**src/rtl/lag_window_fsm_pkg.sv**
```systemverilog
// Shared constants and state encoding for the lag-window sequencer.
package lag_window_fsm_pkg;

  // LPC order: number of lag-windowed coefficients r[1..M]
  localparam int M = 10;

  // Index value of the final coefficient, sized to the loop counter
  localparam logic [3:0] LAST_INDEX = 4'(M);

  // Base address of r[0..M]; low nibble must be zero because the
  // coefficient index is concatenated onto the upper address bits
  localparam logic [11:0] AUTOCORR_R = 12'h040;

  typedef enum logic [2:0] {
    IDLE  = 3'd0,
    READ  = 3'd1,
    MUL   = 3'd2,
    WRITE = 3'd3,
    DONE  = 3'd4
  } state_t;

endpackage

```
**src/rtl/lag_window_rom.sv**
```systemverilog
// Combinational lag-window table: index i-1 returns {lag_h, lag_l}.
module lag_window_rom (
  input  logic [3:0]  index,
  output logic [31:0] lag
);

  // Constant lookup; unused indices return zero
  always_comb begin
    lag = 32'd0;
    case (index)
      4'd0:    lag = {16'd32728, 16'd11904};
      4'd1:    lag = {16'd32619, 16'd17280};
      4'd2:    lag = {16'd32438, 16'd30720};
      4'd3:    lag = {16'd32187, 16'd25856};
      4'd4:    lag = {16'd31867, 16'd24192};
      4'd5:    lag = {16'd31480, 16'd28992};
      4'd6:    lag = {16'd31029, 16'd24384};
      4'd7:    lag = {16'd30517, 16'd7360};
      4'd8:    lag = {16'd29946, 16'd19520};
      4'd9:    lag = {16'd29321, 16'd14784};
      default: lag = 32'd0;
    endcase
  end

endmodule

```
**src/rtl/lag_window_fsm.sv**
```systemverilog
// G.729 Lag_window sequencer: reads r[1..M] from scratch memory, applies
// Mpy_32 with the lag table and L_Extract, and writes each result in place.
module lag_window_fsm
  import lag_window_fsm_pkg::*;
(
  input  logic        clk,
  input  logic        reset,
  input  logic        ready,
  input  logic [31:0] memIn,
  output logic [11:0] readRequested,
  output logic [11:0] writeRequested,
  output logic        writeEn,
  output logic [31:0] memOut,
  output logic        done
);

  state_t state;
  state_t state_next;

  logic [3:0]         i;
  logic signed [31:0] hh;
  logic signed [15:0] c1;
  logic signed [15:0] c2;

  logic [3:0]         rom_index;
  logic [31:0]        lag;
  logic signed [15:0] r_h;
  logic signed [15:0] r_l;
  logic signed [15:0] lag_h;
  logic signed [15:0] lag_l;
  logic [11:0]        coef_addr;
  logic signed [31:0] acc;

  // 32-bit saturating add (L_add)
  function automatic logic signed [31:0] l_add(input logic signed [31:0] a,
                                               input logic signed [31:0] b);
    logic signed [31:0] s;
    s = a + b;
    if ((a[31] == b[31]) && (s[31] != a[31]))
      return a[31] ? 32'h8000_0000 : 32'h7FFF_FFFF;
    return s;
  endfunction

  // 32-bit saturating subtract (L_sub)
  function automatic logic signed [31:0] l_sub(input logic signed [31:0] a,
                                               input logic signed [31:0] b);
    logic signed [31:0] s;
    s = a - b;
    if ((a[31] != b[31]) && (s[31] != a[31]))
      return a[31] ? 32'h8000_0000 : 32'h7FFF_FFFF;
    return s;
  endfunction

  // Doubled 16x16 product, saturating only for -32768 * -32768 (L_mult)
  function automatic logic signed [31:0] l_mult(input logic signed [15:0] a,
                                                input logic signed [15:0] b);
    logic signed [31:0] p;
    p = a * b;
    if (p == 32'sh4000_0000)
      return 32'h7FFF_FFFF;
    return p <<< 1;
  endfunction

  // Q15 product, saturating only for -32768 * -32768 (mult)
  function automatic logic signed [15:0] mult(input logic signed [15:0] a,
                                              input logic signed [15:0] b);
    logic signed [31:0] p;
    p = a * b;
    if (p == 32'sh4000_0000)
      return 16'sh7FFF;
    return 16'(p >>> 15);
  endfunction

  lag_window_rom u_rom (
    .index (rom_index),
    .lag   (lag)
  );

  // Operand selection and the Mpy_32 accumulation that feeds the write
  always_comb begin
    rom_index = i - 4'd1;
    r_h       = memIn[31:16];
    r_l       = memIn[15:0];
    lag_h     = lag[31:16];
    lag_l     = lag[15:0];
    coef_addr = {AUTOCORR_R[11:4], i};
    acc       = l_add(l_add(hh, l_mult(c1, 16'sd1)), l_mult(c2, 16'sd1));
  end

  // State register
  always_ff @(posedge clk or posedge reset) begin
    if (reset)
      state <= IDLE;
    else
      state <= state_next;
  end

  // Coefficient index and partial-product registers
  always_ff @(posedge clk or posedge reset) begin
    if (reset) begin
      i  <= 4'd0;
      hh <= 32'sd0;
      c1 <= 16'sd0;
      c2 <= 16'sd0;
    end else begin
      case (state)
        IDLE: begin
          if (ready)
            i <= 4'd1;
        end
        MUL: begin
          hh <= l_mult(r_h, lag_h);
          c1 <= mult(r_h, lag_l);
          c2 <= mult(r_l, lag_h);
        end
        WRITE: begin
          i <= i + 4'd1;
        end
        default: begin
        end
      endcase
    end
  end

  // Next-state logic and Moore outputs; outputs are zero unless the state drives them
  always_comb begin
    state_next     = state;
    readRequested  = 12'd0;
    writeRequested = 12'd0;
    writeEn        = 1'b0;
    memOut         = 32'd0;
    done           = 1'b0;
    case (state)
      IDLE: begin
        if (ready)
          state_next = READ;
      end
      READ: begin
        readRequested = coef_addr;
        state_next    = MUL;
      end
      MUL: begin
        state_next = WRITE;
      end
      WRITE: begin
        writeEn        = 1'b1;
        writeRequested = coef_addr;
        memOut         = {acc[31:16],
                          16'(l_sub(acc >>> 1, l_mult(acc[31:16], 16'sd16384)))};
        state_next     = (i == LAST_INDEX) ? DONE : READ;
      end
      DONE: begin
        done       = 1'b1;
        state_next = IDLE;
      end
      default: begin
        state_next = IDLE;
      end
    endcase
  end

endmodule

```
**config.mk**
```make
export PLATFORM = ihp-sg13g2
export DESIGN_NAME = lag_window_fsm
export DESIGN_NICKNAME = d
export VERILOG_FILES = /design/src/rtl/lag_window_fsm_pkg.sv /design/src/rtl/lag_window_rom.sv /design/src/rtl/lag_window_fsm.sv
export SDC_FILE = /design/constraint.sdc
export NUM_CORES = 2
export LEC_CHECK = 0
export BUFFER_PORTS_ARGS = -buffer_cell sg13g2_buf_2
export CORE_AREA = 25 25 562 565
export DETAILED_ROUTE_END_ITERATION = 6
export DIE_AREA = 0 0 587 590
export PLACE_DENSITY_LB_ADDON = 0.1
export REMOVE_ABC_BUFFERS = 1
export SETUP_SLACK_MARGIN = 0.15
export SLEW_MARGIN = 20
export SYNTH_ARGS = -nofsm -noshare
export SYNTH_HDL_FRONTEND = slang
export SYNTH_HIERARCHICAL = 1
export SYNTH_SLANG_ARGS = --single-unit
```
**constraint.sdc**
```tcl
create_clock -name clk -period 6.42 [get_ports clk]
set_input_delay 1.284 -clock clk [delete_from_list [all_inputs] [get_ports clk]]
set_output_delay 1.284 -clock clk [all_outputs]
set_load 0.05 [all_outputs]
```
==> impl_results.html <==
<table>
<tr><th>Metric</th><th>Value</th></tr>
<tr><th colspan="2">Logic synthesis</th></tr>
<tr><td>Number of storage elements in the synthesis netlist</td><td>70</td></tr>
<tr><td>Netlist area before placement</td><td>85970 um2</td></tr>
<tr><td>Cell variety after synth</td><td>42</td></tr>
<tr><td>Sequential cell area fraction in the yosys report</td><td>3.989%</td></tr>
<tr><td>Gate count of the mapped netlist</td><td>8121</td></tr>
<tr><td>Synthesized area divided by synthesized cell count</td><td>10.59 um2</td></tr>
<tr><td>Number of warnings printed during yosys synthesis</td><td>4</td></tr>
<tr><th colspan="2">STA</th></tr>
<tr><td>Slew at the pin with the worst max-slew slack</td><td>0.8862 ns</td></tr>
<tr><td>Setup repair after global routing missed its margin</td><td>yes</td></tr>
<tr><td>Max-fanout violation count</td><td>1</td></tr>
<tr><td>Total setup violations reported at the end of the flow</td><td>0</td></tr>
<tr><td>Worst-case headroom to the max-slew limit</td><td>64.66%</td></tr>
<tr><td>Highest attainable clock frequency</td><td>170.6 MHz</td></tr>
<tr><td>Smallest hold slack</td><td>0.2814 ns</td></tr>
<tr><td>Final setup slack of the worst path</td><td>0.5581 ns</td></tr>
<tr><td>Final worst-path cycle share</td><td>91.31%</td></tr>
<tr><td>Final worst clock skew</td><td>0.009955 ns</td></tr>
<tr><td>Final count of hold timing violations</td><td>0</td></tr>
<tr><td>Final Max Slew Viols</td><td>0</td></tr>
<tr><td>Final period demand of the worst path</td><td>5.862 ns</td></tr>
<tr><th colspan="2">Global routing</th></tr>
<tr><td>Number of antenna violations at the first check in global routing</td><td>2</td></tr>
<tr><td>Wire length of the first global-routing pass</td><td>333800 um</td></tr>
<tr><td>GR Overflow Total</td><td>0</td></tr>
<tr><td>Maximum number of pins on one net before global-route repair</td><td>46</td></tr>
<tr><td>Global-route total usage across every layer</td><td>8.067%</td></tr>
<tr><td>Number of global-route vias before repair</td><td>48.47k</td></tr>
<tr><th colspan="2">Routing</th></tr>
<tr><td>Final routed DRC violation total</td><td>0</td></tr>
<tr><td>Metal2 WL</td><td>113600 um</td></tr>
<tr><td>Count of vias placed by the detailed router</td><td>49.63k</td></tr>
<tr><td>Routed Wire Length</td><td>225600 um</td></tr>
<tr><td>Count of antenna-violating nets left after detailed routing</td><td>0</td></tr>
<tr><td>Metal3 Wirelength</td><td>106400 um</td></tr>
<tr><td>Initial DRT Pass Iterations</td><td>5</td></tr>
<tr><td>Post-detailed-route via-to-cell ratio</td><td>6.106</td></tr>
<tr><td>Average detailed-routed wire length per instance</td><td>27.75 um</td></tr>
<tr><td>Initial DRC Count</td><td>2537</td></tr>
<tr><td>Metal4 WL</td><td>5614 um</td></tr>
<tr><th colspan="2">Worst hold path</th></tr>
<tr><td>Class of the worst hold path</td><td>flop to flop</td></tr>
<tr><td>End point of the most critical hold path</td><td>state[0]</td></tr>
<tr><td>Worst hold path cell count</td><td>1</td></tr>
<tr><td>Origin of the worst min-delay path</td><td>state[2]</td></tr>
<tr><th colspan="2">Setup path</th></tr>
<tr><td>Crit path DAT</td><td>4.58 ns</td></tr>
<tr><td>Most common cell on crit path</td><td>sg13g2_o21ai_1</td></tr>
<tr><td>Required arrival time at the worst endpoint</td><td>5.14 ns</td></tr>
<tr><td>Reg2reg path depth</td><td>38</td></tr>
<tr><td>Startpoint type of the worst setup path</td><td>flop</td></tr>
<tr><td>Kind of end point of the critical path</td><td>output pin</td></tr>
<tr><td>Crit path largest cell delay</td><td>0.28 ns</td></tr>
<tr><td>RR Endpoint</td><td>c1[13]</td></tr>
<tr><td>Slowest stage cell on the critical path</td><td>sg13g2_or3_1</td></tr>
<tr><td>Worst reg-to-reg setup slack</td><td>0.64 ns</td></tr>
<tr><td>Critical path start-end classification</td><td>flop to output pin</td></tr>
<tr><td>Maximum fanout along the worst path</td><td>8</td></tr>
<tr><td>Launching point of the worst reg2reg path</td><td>i[2]</td></tr>
<tr><th colspan="2">Final layout</th></tr>
<tr><td>Most common cell after layout, fill and taps aside</td><td>sg13g2_nand2_1</td></tr>
<tr><td>Number of inserted filler cells in the final layout</td><td>20.57k</td></tr>
<tr><td>Post-layout net count</td><td>8154</td></tr>
<tr><td>Fraction of layout instances using a drive strength above 1</td><td>5.045%</td></tr>
<tr><td>Final core area utilization</td><td>29.28%</td></tr>
<tr><td>Commonest non-fill, non-tap cells in the layout</td><td>sg13g2_nand2_1 (1323), sg13g2_xnor2_1 (1246), sg13g2_o21ai_1 (831)</td></tr>
<tr><td>P&amp;R area growth vs syn</td><td>-1.969%</td></tr>
<tr><th colspan="2">Place</th></tr>
<tr><td>Post-Place Worst Slack</td><td>0.02938 ns</td></tr>
<tr><td>Post-DP HPWL</td><td>192400 um</td></tr>
<tr><td>Gpl congestion</td><td>0.4848</td></tr>
<tr><td>I/O Buffers</td><td>77</td></tr>
<tr><th colspan="2">Floorplan</th></tr>
<tr><td>Die area</td><td>346300 um2</td></tr>
<tr><td>Starting utilization of the core area</td><td>29.87%</td></tr>
<tr><td>Core area</td><td>287800 um2</td></tr>
<tr><td>Rows</td><td>142</td></tr>
<tr><td>Y dimension of the die</td><td>590 um</td></tr>
<tr><td>Tapcells inserted</td><td>0</td></tr>
<tr><td>Boundary pin count</td><td>93</td></tr>
<tr><td>Width of the chip</td><td>587 um</td></tr>
<tr><th colspan="2">Run status</th></tr>
<tr><td>Run status</td><td>finished, violations left</td></tr>
<tr><td>Failing checks</td><td>fanout limit</td></tr>
<tr><th colspan="2">Flow run</th></tr>
<tr><td>MaxCap Viol Count</td><td>0</td></tr>
<tr><th colspan="2">Clock tree</th></tr>
<tr><td>Number of buffers created by CTS</td><td>17</td></tr>
<tr><td>Skew-Pair Late Insertion Delay</td><td>0.22 ns</td></tr>
<tr><td>TritonCTS clock tree</td><td>done</td></tr>
<tr><td>Clock transition at path regs</td><td>0.02 ns</td></tr>
<tr><td>H-tree lvl count</td><td>4</td></tr>
<tr><td>Maximum number of buffers from clock root to sink</td><td>2</td></tr>
<tr><td>Clock Root Buffer</td><td>sg13g2_buf_16</td></tr>
<tr><td>Clock sinks</td><td>70</td></tr>
</table>
-- area by class of cell --
class / instances / area (um2) / area share [%]
Multi-Input combinational cell: 6740 / 69960 / 83.01
Timing Repair Buffer: 1004 / 8450 / 10.03
Sequential cell: 70 / 3435 / 4.075
Inverter: 263 / 1437 / 1.705
Clock buffer: 17 / 771.1 / 0.9150
Tie cell: 23 / 166.9 / 0.1981
Clock inverter: 10 / 54.43 / 0.06459
Antenna cell: 1 / 5.443 / 0.006459
-- how the worst max path moves through the flow --
stage / startpoint / to / cells past startpoint
2_1_floorplan: i[1] / hh[10] / 31
6_report: hh[2] / memOut[1] / 26
5_1_grt: i[2] / hh[26] / 45
4_1_cts: i[0] / c2[0] / 44
3_5_place_dp: i[0] / hh[10] / 42
3_3_place_gp: i[0] / hh[10] / 42
-- per-stage QoR --
stage	TNS, ns	cell area (um2)	cells
2_1_floorplan	-86.56	74670	7096
3_3_place_gp	0	81110	7871
3_5_place_dp	0	81110	7871
4_1_cts	0	82050	7908
5_1_grt	0	84270	8127
6_report	0	84280	8128
-- metal layers --
| metal | track usage [%] | part of all wire [%] | up-vias |
|---|---|---|---|
| Metal1 | - | - | 26270 |
| Metal2 | 18.31 | 50 | 22620 |
| Metal3 | 14.13 | 47 | 733 |
| Metal4 | 0.1856 | 2.5 | 6 |
| Metal5 | 0 | 0.0062 | - |
-- Yosys cell counts, drive strengths merged --
cell	count	area share [%]
nand3	165	1.7
xnor2	1246	21
nor3	130	1.5
nor2b	107	1.1
inv	263	1.7
nor4	33	0.51
and3	39	0.58
and4	10	0.17
nand2	1347	11
nand4	127	1.6
tielo	2	0.017
a221oi	82	1.4
nor2	590	5.0
mux2	36	0.76
nand2b	171	1.8
a21oi	512	5.5
a22oi	221	2.8
a21o	195	2.9
and2	235	2.5
or2	181	1.9
o21ai	831	8.8
dfrbpq	70	4.0
buf	1046	13
or4	14	0.24
or3	39	0.58
nand3b	31	0.46
xor2	398	6.7
-- flip-flops by register name, indices dropped and copies added (netlist names) --
register / flops
c1: 16
i: 4
state: 3
c2: 16
hh: 31
-- critical path: cells and delay by family (launching register included) --
family,cells,cell delay (ns)
AOI/OAI and AO/OA,11,1.72
and+or+nand+nor,9,1.60
buffers and inverters,6,0.82
DFF,1,0.21
-- what timing repair did --
| item | 4_1_cts | 5_1_grt |
|---|---|---|
| resized for setup | 5 | 113 |
| gates cloned | 0 | 0 |
| pin swaps | 10 | 190 |
| endpoints found under the setup margin | 72 | 94 |
| hold buffers | 0 | 0 |
| setup buffers | 10 | 219 |
-- logic make-up (layout without fill, tap and decap cells) --
family,count (synthesis),count (layout),synth area share (%)
compound gates,1841,1841,21.36
xor+xnor,1644,1644,27.76
buf+inv,1309,1294,14.99
flops,70,70,3.989
mux,36,36,0.7598
other cells,2,24,0.01689
simple gates,3219,3219,31.12
Power is left out: the tool's default activity adds up to more than one toggle a clock period on the data nets, which glitch-free logic cannot reach.
